==> src/rtl/sar_controller_param_if.sv <==
// Handshake/bus bundle between the SAR controller and its environment
// (comparator, CDAC switch drivers, result consumer).
interface sar_controller_param_if #(
  parameter int N_BITS = 12
);
  logic              start;
  logic              cont_mode;
  logic              comparator_out;
  logic              data_ready;
  logic              sample_en;
  logic [N_BITS-1:0] dac_code;
  logic              busy;
  logic              eoc;
  logic [N_BITS-1:0] data_out;
  logic              data_valid;
  logic              overrun;

  modport master (
    input  start, cont_mode, comparator_out, data_ready,
    output sample_en, dac_code, busy, eoc, data_out, data_valid, overrun
  );

  modport slave (
    output start, cont_mode, comparator_out, data_ready,
    input  sample_en, dac_code, busy, eoc, data_out, data_valid, overrun
  );
endinterface

==> src/rtl/sar_controller_param.sv <==
// SAR conversion controller: sample phase, binary search, valid/ready result with overrun.
// Define SAR_AVG_EN to average 2^AVG_LOG2 consecutive conversions per published result.
module sar_controller_param #(
  parameter int N_BITS        = 12,
  parameter int SAMPLE_CYCLES = 2,
  parameter int AVG_LOG2      = 2
) (
  input  logic                   clk_sar,
  input  logic                   rst_n,
  sar_controller_param_if.master sar
);

  localparam int CW = (SAMPLE_CYCLES > 1) ? $clog2(SAMPLE_CYCLES) : 1;
  localparam logic [N_BITS-1:0] MSB = {1'b1, {(N_BITS-1){1'b0}}};

  if (N_BITS < 2 || SAMPLE_CYCLES < 1 || AVG_LOG2 < 0) begin : g_bad_param
    $error("sar_controller_param: illegal parameter value");
  end

  typedef enum logic [1:0] {IDLE, SAMPLE, CONVERT, DONE} state_e;

  state_e            state_q;
  logic [CW-1:0]     cnt_q;
  logic [N_BITS-1:0] dac_q, trial_q, sar_q, data_q;
  logic              sample_en_q, busy_q, eoc_q, valid_q, ovr_q;

  logic [N_BITS-1:0] sar_d, pub_data_d;
  logic              last_d;

`ifdef SAR_AVG_EN
  logic [N_BITS+AVG_LOG2-1:0] acc_q, acc_sum_d;
  logic [AVG_LOG2-1:0]        avg_cnt_q;
`endif

  // Trial bit is kept when the comparator says Vin >= Vdac, otherwise dropped.
  assign sar_d = sar.comparator_out ? dac_q : (dac_q & ~trial_q);

  always_comb begin
`ifdef SAR_AVG_EN
    acc_sum_d  = acc_q + {{AVG_LOG2{1'b0}}, sar_q};
    last_d     = (avg_cnt_q == '1);
    pub_data_d = acc_sum_d[N_BITS+AVG_LOG2-1:AVG_LOG2];
`else
    last_d     = 1'b1;
    pub_data_d = sar_q;
`endif
  end

  always_ff @(posedge clk_sar or negedge rst_n) begin
    if (!rst_n) begin
      state_q     <= IDLE;
      cnt_q       <= '0;
      dac_q       <= '0;
      trial_q     <= '0;
      sar_q       <= '0;
      data_q      <= '0;
      sample_en_q <= 1'b0;
      busy_q      <= 1'b0;
      eoc_q       <= 1'b0;
      valid_q     <= 1'b0;
      ovr_q       <= 1'b0;
`ifdef SAR_AVG_EN
      acc_q       <= '0;
      avg_cnt_q   <= '0;
`endif
    end else begin
      eoc_q <= 1'b0;
      if (valid_q && sar.data_ready) valid_q <= 1'b0;
      unique case (state_q)
        IDLE: if (sar.start) begin
          state_q     <= SAMPLE;
          sample_en_q <= 1'b1;
          busy_q      <= 1'b1;
          cnt_q       <= '0;
          sar_q       <= '0;
          dac_q       <= '0;
        end
        SAMPLE: begin
          if (cnt_q == CW'(SAMPLE_CYCLES-1)) begin
            state_q     <= CONVERT;
            sample_en_q <= 1'b0;
            dac_q       <= MSB;
            trial_q     <= MSB;
          end else begin
            cnt_q <= cnt_q + 1'b1;
          end
        end
        CONVERT: begin
          sar_q <= sar_d;
          if (trial_q[0]) begin
            state_q <= DONE;
            eoc_q   <= 1'b1;
            dac_q   <= '0;
          end else begin
            dac_q   <= sar_d | (trial_q >> 1);
            trial_q <= trial_q >> 1;
          end
        end
        DONE: begin
          // A write while the consumer accepts in the same cycle is not an overrun.
          if (last_d) begin
            data_q  <= pub_data_d;
            valid_q <= 1'b1;
            if (valid_q && !sar.data_ready) ovr_q <= 1'b1;
          end
`ifdef SAR_AVG_EN
          acc_q     <= last_d ? '0 : acc_sum_d;
          avg_cnt_q <= avg_cnt_q + 1'b1;
`endif
          if (!last_d || sar.cont_mode) begin
            state_q     <= SAMPLE;
            sample_en_q <= 1'b1;
            cnt_q       <= '0;
            sar_q       <= '0;
          end else begin
            state_q <= IDLE;
            busy_q  <= 1'b0;
          end
        end
        default: state_q <= IDLE;
      endcase
    end
  end

  assign sar.sample_en  = sample_en_q;
  assign sar.dac_code   = dac_q;
  assign sar.busy       = busy_q;
  assign sar.eoc        = eoc_q;
  assign sar.data_out   = data_q;
  assign sar.data_valid = valid_q;
  assign sar.overrun    = ovr_q;

endmodule

==> src/flat_wrapper.sv <==
// flat-port wrapper written by rule: the top's interface ports become plain ports
module sar_controller_param_flat 
#(
  parameter int N_BITS        = 12,
  parameter int SAMPLE_CYCLES = 2,
  parameter int AVG_LOG2      = 2
)
  (clk_sar, rst_n, sar_start, sar_cont_mode, sar_comparator_out, sar_data_ready, sar_sample_en, sar_dac_code, sar_busy, sar_eoc, sar_data_out, sar_data_valid, sar_overrun);
  sar_controller_param_if #(.N_BITS(N_BITS)) sar_i ();
  input  logic clk_sar;
  input  logic rst_n;
  input wire logic [$bits(sar_i.start)-1:0] sar_start;
  input wire logic [$bits(sar_i.cont_mode)-1:0] sar_cont_mode;
  input wire logic [$bits(sar_i.comparator_out)-1:0] sar_comparator_out;
  input wire logic [$bits(sar_i.data_ready)-1:0] sar_data_ready;
  output wire logic [$bits(sar_i.sample_en)-1:0] sar_sample_en;
  output wire logic [$bits(sar_i.dac_code)-1:0] sar_dac_code;
  output wire logic [$bits(sar_i.busy)-1:0] sar_busy;
  output wire logic [$bits(sar_i.eoc)-1:0] sar_eoc;
  output wire logic [$bits(sar_i.data_out)-1:0] sar_data_out;
  output wire logic [$bits(sar_i.data_valid)-1:0] sar_data_valid;
  output wire logic [$bits(sar_i.overrun)-1:0] sar_overrun;
  assign sar_i.start = sar_start;
  assign sar_i.cont_mode = sar_cont_mode;
  assign sar_i.comparator_out = sar_comparator_out;
  assign sar_i.data_ready = sar_data_ready;
  assign sar_sample_en = sar_i.sample_en;
  assign sar_dac_code = sar_i.dac_code;
  assign sar_busy = sar_i.busy;
  assign sar_eoc = sar_i.eoc;
  assign sar_data_out = sar_i.data_out;
  assign sar_data_valid = sar_i.data_valid;
  assign sar_overrun = sar_i.overrun;
  sar_controller_param #(.N_BITS(N_BITS), .SAMPLE_CYCLES(SAMPLE_CYCLES), .AVG_LOG2(AVG_LOG2)) u_core (.clk_sar(clk_sar), .rst_n(rst_n), .sar(sar_i));
endmodule
==> config.mk <==
export PLATFORM = asap7
export DESIGN_NAME = sar_controller_param_flat
export DESIGN_NICKNAME = d
export VERILOG_FILES = /design/src/rtl/sar_controller_param_if.sv /design/src/rtl/sar_controller_param.sv /design/src/flat_wrapper.sv
export SDC_FILE = /design/constraint.sdc
export NUM_CORES = 1
export LEC_CHECK = 0
export ABC_AREA = 0
export BUFFER_PORTS_ARGS = -buffer_cell BUFx2_ASAP7_75t_R
export CAP_MARGIN = 20
export CORE_AREA = 1 1 10.5 10.7
export CORNER = WC
export CTS_CLUSTER_DIAMETER = 8
export CTS_CLUSTER_SIZE = 28
export DETAILED_ROUTE_END_ITERATION = 16
export DIE_AREA = 0 0 11.5 11.7
export PLACE_DENSITY_LB_ADDON = 0.08
export SYNTH_ARGS = -nofsm -noshare
export SYNTH_HDL_FRONTEND = slang
export SYNTH_SLANG_ARGS = --single-unit
==> constraint.sdc <==
# times in ps, capacitances in fF
create_clock -name clk_sar -period 470 [get_ports clk_sar]
set_input_delay 94 -clock clk_sar [delete_from_list [all_inputs] [get_ports clk_sar]]
set_output_delay 94 -clock clk_sar [all_outputs]
set_load 10 [all_outputs]
## After elaboration in Yosys (flattened, before gate mapping)

Cells that the tools add are included.

| word-level totals | value |
|---|---|
| register bits | 56 |
| bits of input ports | 6 |

| cells by class | value |
|---|---|
| add/sub/neg operators | 1 |
| eq/ne operators | 9 |
| multiplexer cells | 28 |
| bitwise gates (word level) | 3 |
| reductions and logical operators | 19 |

Operators by type and width:

| cell | number |
|---|---|
| two-way mux 12 bit | 6 |
| one-hot mux 12 bit (3 select lines) | 2 |
| one-hot mux 12 bit (2 select lines) | 1 |
| AND reduction 3 bit | 6 |
| bitwise AND 12 bit | 1 |
| two-way mux 1 bit | 12 |
| inverter 12 bit | 1 |
| bitwise OR 12 x 11 -> 12 bit | 1 |
| nonzero test 3 bit | 3 |
| inequality test 2 bit (second input constant) | 4 |
| one-hot mux 2 bit (4 select lines) | 1 |
| two-way mux 2 bit | 3 |
| one-hot mux 1 bit (3 select lines) | 2 |
| nonzero test 2 bit | 3 |
| == test 2 bit (second input constant) | 2 |
| inequality test 2 x 1 -> 1 bit (second input constant) | 2 |
| AND reduction 2 bit | 2 |
| AND reduction 4 bit | 1 |
| == test 2 x 1 -> 1 bit (second input constant) | 1 |
| logical AND 1 bit | 2 |
| logical NOT 2 bit | 1 |
| one-hot mux 1 bit (2 select lines) | 1 |
| adder 1 bit (second input constant) | 1 |
| logical NOT 1 bit | 1 |

## Longest topological paths before layout

Gate-level depths: netlist (run 1).

| depth | value |
|---|---|
| depth in word-level cells | 6 |
| mapped depth | 7 |

## Worst setup path after synthesis (run 1)

OpenSTA, ideal clock, no wires.

| timing | value |
|---|---|
| path type | reg-to-reg |
| start | register u_core.state_q[0] |
| end | register u_core.dac_q[1], in the netlist u_core.sar.dac_code[1] |
| data arrival time | 339.8 ps |
| required time | 459.1 ps |
| slack | 119.2 ps |
| cell stages (with the launch flop) | 8 |
| path buffers | 3 |
| clock period less this slack | 350.8 ps |
| cells stage by stage | DFFASRHQNx1 -> BUFx12f -> NOR2x2 -> NAND2x2 -> BUFx6f -> AO32x1 -> AO32x1 -> BUFx3 |

| between the ends | value |
|---|---|
| cells in the longest elaborated chain, start to end | 3 |
| elaborated cells between the ends (all ways) | 8 |
| those cells by class | eq/ne (4); mux (1); reduce/logical (3) |

RTL lines:

| item | line | source |
|---|---|---|
| from (decl) | sar_controller_param.sv:22 | `state_e state_q;` |
| from (signal assigned) | sar_controller_param.sv:51 | `state_q <= IDLE;` |
| from (signal assigned) | sar_controller_param.sv:71 | `state_q <= SAMPLE;` |
| from (signal assigned) | sar_controller_param.sv:80 | `state_q <= CONVERT;` |
| == test 2 x 1 -> 1 bit, or another cell as far along | sar_controller_param.sv:69 | `unique case (state_q)` |
| inequality test 2 x 1 -> 1 bit (no source line), or another cell as far along | - |  |
| AND reduction 3 bit (no source line) | - |  |
| to (signal assigned) | sar_controller_param.sv:95 | `dac_q <= sar_d \| (trial_q >> 1);` |
| to (decl) | sar_controller_param.sv:24 | `logic [N_BITS-1:0] dac_q, trial_q, sar_q, data_q;` |

Parallel ways exist; a longest one is shown, timed or not.
A chain may end at the register's enable or synchronous reset.

## Worst setup path in the final report (run 1)

| timing | value |
|---|---|
| start | register u_core.state_q[1] |
| end | register u_core.dac_q[4], in the netlist u_core.sar.dac_code[4] |

Same word-level chain as after synthesis.

==> impl_metrics.py, run 1 <==
metrics = {
    "run_status": {
        "status": "finished, final reports clean",
    },
    "cells_and_area": {
        "n_fill_cell": 510,
        "final_util": 0.491,
        "nets": 334,
        "syn2layout_area_growth_pct": 11.4,
        "antennaDiodeCount": 0,
        "multi_input_area_um2": 12.3,
        "layout_common_cells": "56 x DFFASRHQNx1, 56 x TIEHIx1, 54 x INVx1",
        "seqCellArea_um2": 21.2,
        "final_layout_size_suffix_gt1_frac": 0.254,
        "final_area_um2": 43.9,
    },
    "synthesis": {
        "yosysWarnings": 1,
        "netlist_top_cells_area": "DFFASRHQNx1 54%, AO32x1 9.8%, INVx1 6.0%, OA21x2 4.1%, BUFx2 4.1%",
        "ys.flop_type": "DFFASRHQNx1",
        "synth_seq_area_share": 0.539,
        "syn_inst": 263,
        "synth.avg_cell_area_um2": 0.150,
        "yosys.area.top_type": "DFFASRHQNx1",
        "synth-seq-cells": 56,
        "yosysUniqueCellTypes": 26,
        "synth_top_area_frac": 0.539,
        "syn_area_um2": 39.4,
        "synthArstFlopShare": 1.00,
    },
    "critical_path": {
        "start_kind": "register",
        "crit_chain": "AO21x1 > AO32x1 > AO32x1",
        "path_buf_inv": 0,
        "cp_max_fo": 13,
        "cp_common_cell": "AO32x1",
        "endpoint_kind": "register",
        "critPathMaxStageDelay_ps": 167,
        "slowest_stage": "DFFASRHQNx1",
        "critPathArrivalTime_ps": 458,
        "critical-path-top-delay-family": "compound AO/OA/AOI/OAI gates",
        "path_class": "register to register",
        "worstPathRequired_ps": 531,
    },
    "routing": {
        "totalWireLength_um": 641,
        "vias_per_cell": 6.21,
        "drtPass1Iterations": 2,
        "wl_per_cell_um": 1.61,
        "route.detailed.drc": 0,
        "vias": 2467,
        "ant_nets": 0,
        "first_iter_violations": 82,
    },
    "timing": {
        "finalHoldViolations": 0,
        "min_period_ps": 398,
        "slew_viol_final": 0,
        "tightest_slew_ps": 178,
        "fmax_mhz": 2510,
        "rsz0062_at_grt": "no",
        "fin_ws_ps": 72.1,
        "finalSetupTns_ps": 0,
        "clock_skew_ps": 10.5,
        "period_share": 0.847,
        "finalSetupViolations": 0,
        "worst_slew_margin_rel": 0.445,
    },
    "clock_tree": {
        "cts_setup_buffers": 0,
        "cts_resized": 0,
        "cts-buffers-inserted": 5,
        "clk_pin_slew_ps": 72,
        "cts_hold_buf": 0,
        "cts_root_buf": "BUFx2",
        "clock-sinks": 56,
        "clk_latency_ps": 87,
        "cts_max_path_buffers": 2,
        "tritoncts": "done",
        "htree_levels": 2,
    },
    "floorplanning": {
        "fp-row-count": 35,
        "die_x_um": 11.5,
        "pin_count": 35,
        "dieArea_um2": 135,
        "start_util": 0.441,
        "core_um2": 89.3,
        "die_h_um": 11.7,
    },
    "pwr": {
        "p_clk_frac": 0.089,
        "p_int_uw": 235,
        "p_leak_uw": 0.369,
        "swShare": 0.494,
        "seqPwrFrac": 0.343,
        "ir_worst_vdd_mv": 2.88,
        "switchingPower_uw": 230,
        "p_per_area_nw_per_um2": 10600,
        "p_comb_frac": 0.568,
    },
    "grt": {
        "track_usage": 0.0601,
        "grt_pass1_vias": 2236,
        "grt-ovfl-total": 0,
        "grt_start_max_net_pins": 39,
        "grt_pass1_wl_um": 1070,
    },
    "run": {
        "drv_cap": 0,
    },
    "place": {
        "dp_hpwl_um": 445,
        "port_buffers": 34,
        "dp_slack_ps": 84.6,
        "place_area_um2": 43.4,
        "place.gp.congestion": 0.520,
    },
    "worst_hold_path": {
        "hold_path.class": "primary input to async pin",
    },
}
[power by group through the flow]
| stage | registers [µW] | clock network, µW | logic, µW |
|---|---|---|---|
| floorplan | 158 | 0 | 252 |
| global placement | 163 | 0 | 264 |
| detailed placement | 163 | 0 | 266 |
| CTS | 160 | 42.6 | 266 |
| global route | 162 | 45.2 | 277 |
| finish | 160 | 41.3 | 265 |
[Yosys cell counts, types with 2 or more instances]
cell type and count:
AO21x1 10, BUFx12f 2, DFFASRHQNx1 56, OAI22x1 10
BUFx6f 2, AO32x1 33, NAND2x2 2, NAND2x1 15
BUFx3 9, OA21x2 16, OR2x2 14, BUFx2 22
INVx1 54, AND2x2 2, NOR2x1 4, AOI22x1 2
[metal layers]
layer  track usage  wire length, µm  share of wire
M4          0.0147               34          0.053
M2           0.148              276           0.43
M3           0.114              307           0.48
M6               0                0              0
M7               0                0              0
M5          0.0186               22          0.034
[flip-flops by register name (all words and copies together) (netlist names)]
signal	flops
u_core.sar.data_out	12
u_core.sar.dac_code	12
u_core.pub_data_d	12
u_core.state_q	2
u_core.sar.eoc	1
u_core.sar.overrun	1
u_core.sar.busy	1
u_core.sar.sample_en	1
u_core.sar.data_valid	1
u_core.trial_q	12
u_core.cnt_q	1
[worst paths after layout]
check | depth (start not counted) | start | slack (ps) | endpoint
worst max register to register | 3 | u_core.state_q[1] | 72 | u_core.sar.dac_code[4]
min in group clk_sar | 3 | sar_data_ready | 31 | u_core.sar.overrun
worst min-delay path | 1 | rst_n | 21 | u_core.trial_q[4]
worst max-delay path | 3 | u_core.state_q[1] | 72 | u_core.sar.dac_code[4]
max in group asynchronous | 2 | rst_n | 304 | u_core.sar.dac_code[5]
worst min register to register | 1 | u_core.trial_q[11] | 81 | u_core.trial_q[10]
[stage by stage]
stage                     total power (µW)  hold slack, ps  instances
after floorplan                        410            65.8        318
after global placement                 427            88.6        391
after detailed placement               429            90.1        391
after CTS                              469            20.8        397
after global routing                   484            19.6        397
final                                  466            20.7        397
[cell families after synthesis]
family / Yosys count / share of synthesized area
other cells: 1 / 0.00111
simple gates: 41 / 0.0970
compound gates: 74 / 0.216
flops: 56 / 0.539
buf+inv: 91 / 0.147
[final cells by class]
| type | count | area share |
|---|---|---|
| tap | 70 | 0.0465 |
| clock buffer | 5 | 0.00831 |
| multi-input combinational | 115 | 0.281 |
| clock inverter | 1 | 0.00166 |
| inverter | 55 | 0.0562 |
| tie | 56 | 0.0558 |
| timing repair buffer | 39 | 0.0665 |
| sequential | 56 | 0.484 |
No activity file was read; power rests on OpenSTA's default activity.
==> run 2, diff against run 1 <==
==> constraint.sdc (replaced) <==
# times in ps, capacitances in fF
create_clock -name clk_sar -period 360 [get_ports clk_sar]
set_input_delay 72 -clock clk_sar [delete_from_list [all_inputs] [get_ports clk_sar]]
set_output_delay 72 -clock clk_sar [all_outputs]
set_load 10 [all_outputs]
==> impl_metrics.py, run 2 (synthesis gave the netlist of run 1 again) <==
metrics = {
    "routing": {
        "ant_nets": 0,
        "totalWireLength_um": 655,
        "vias_per_cell": 6.07,
        "wl_m2_um": 287,
        "drtPass1Iterations": 3,
        "first_iter_violations": 77,
        "wl_per_cell_um": 1.61,
        "topRoutingLayerUsed": "M5",
        "route.detailed.drc": 0,
        "vias": 2464,
        "m4_length_um": 37,
        "wl_m3_um": 307,
    },
    "place": {
        "place.gp.congestion": 0.522,
        "port_buffers": 34,
        "dp_hpwl_um": 452,
        "placedCellCount": 395,
    },
    "worst_hold_path": {
        "hold_path.class": "primary input to register",
    },
    "grt": {
        "grt_start_max_net_pins": 57,
        "track_usage": 0.0612,
        "grt_pass1_wl_um": 1080,
        "grt_pass1_vias": 2246,
        "grt-ovfl-total": 0,
    },
    "timing": {
        "finalHoldViolations": 0,
        "tightest_slew_ps": 255,
        "min_period_ps": 352,
        "fmax_mhz": 2840,
        "slew_viol_final": 0,
        "clock_skew_ps": 10.1,
        "finalSetupViolations": 0,
        "worst_slew_margin_rel": 0.203,
        "period_share": 0.979,
    },
    "pwr": {
        "p_leak_uw": 0.407,
        "ir_worst_vdd_mv": 4.06,
        "p_per_area_nw_per_um2": 14200,
        "power_uw": 641,
    },
    "floorplanning": {
        "die_x_um": 11.5,
        "core_um2": 89.3,
        "die_h_um": 11.7,
        "fp-row-count": 35,
        "dieArea_um2": 135,
        "pin_count": 35,
        "start_util": 0.441,
    },
    "clock_tree": {
        "clk_pin_slew_ps": 74,
        "clk_latency_ps": 87,
        "cts_hold_buf": 0,
        "cts-buffers-inserted": 5,
        "cts_max_path_buffers": 2,
        "clock-sinks": 56,
        "htree_levels": 2,
        "tritoncts": "done",
        "cts_root_buf": "BUFx2",
    },
    "run": {
        "drv_cap": 0,
    },
    "critical_path": {
        "cp_max_fo": 14,
        "critPathArrivalTime_ps": 414,
        "path_class": "register to register",
        "endpoint_kind": "register",
        "start_kind": "register",
        "worstPathRequired_ps": 422,
    },
    "cells_and_area": {
        "multi_input_area_um2": 12.3,
        "nets": 341,
        "seqCellArea_um2": 21.2,
        "syn2layout_area_growth_pct": 14.7,
        "stdcell_count": 406,
        "layout_common_cells": "56 x DFFASRHQNx1, 56 x TIEHIx1, 54 x INVx1",
        "final_layout_size_suffix_gt1_frac": 0.277,
        "antennaDiodeCount": 0,
        "n_fill_cell": 503,
    },
    "run_status": {
        "status": "finished, final reports clean",
    },
}
==> run 2: changes by cell type in the layout (fill, tap and decap cells not counted), moves of 2 or more <==
cell and change:
BUFx4f +3, BUFx3 +21, BUFx6f +2, BUFx2 -17
==> run 2: routing by layer <==
| layer | GRT usage | vias up |
|---|---|---|
| M2 | 0.148 | 1399 |
| M3 | 0.118 | 96 |
| M7 | 0 | - |
| M6 | 0 | 0 |
| M4 | 0.0162 | 28 |
| M1 | - | 941 |
| M5 | 0.0195 | 0 |
==> run 2: worst max-delay path: stages (launching register included) <==
cell and delay (ps):
DFFASRHQNx1 135, BUFx2 54, NAND2x2 49, AO32x1 49
AO32x1 38
==> run 2: stage by stage <==
stage	instance area, µm²	utilization	hold WS (ps)	worst slack (ps)	setup TNS (ps)
after floorplan	41.8	-	43.8	9.24	0
after global placement	43.8	0.491	88.9	16.2	0
after detailed placement	43.8	0.491	88.7	13.4	0
after CTS	44.7	0.500	4.69	0.452	0
after global routing	45.2	0.506	1.77	-3.20	-3.20
final	45.2	0.506	8.05	7.53	0
==> run 2: worst paths after layout <==
kind / slack (ps) / from / depth (start not counted) / endpoint
hold reg to reg: 92 / u_core.trial_q[11] / 1 / u_core.trial_q[10]
setup reg to reg: 8 / u_core.state_q[1] / 4 / u_core.sar.dac_code[9]
max in group asynchronous: 276 / rst_n / 1 / u_core.pub_data_d[11]
setup / recovery: 8 / u_core.state_q[1] / 4 / u_core.sar.dac_code[9]
min in group asynchronous: 20 / rst_n / 1 / u_core.sar.dac_code[2]
hold / removal: 8 / sar_data_ready / 3 / u_core.sar.overrun
==> run 2: final cells by class <==
type                    count  area share
clock inverters             1     0.00194
inverters                  55      0.0545
flip-flops and latches     56       0.470
tie cells                  56      0.0542
clock buffers               7      0.0135
well taps                  70      0.0452
repair buffers             46      0.0877
multi-input cells         115       0.273
==> run 2: power breakdown <==
part | switching [µW] | internal [µW] | total [µW] | leakage, µW
Sequential | 26.3 | 179 | 206 | 0.116
Combinational | 237 | 133 | 370 | 0.281
Clock | 43.7 | 21.9 | 65.6 | 0.0104
==> run 2: repair_timing <==
action | in CTS | in global routing
cloned | 0 | 0
setup endpoints to repair | 3 | 32
setup buffers | 1 | 2
resized for setup | 3 | 25
pin swaps | 0 | 1
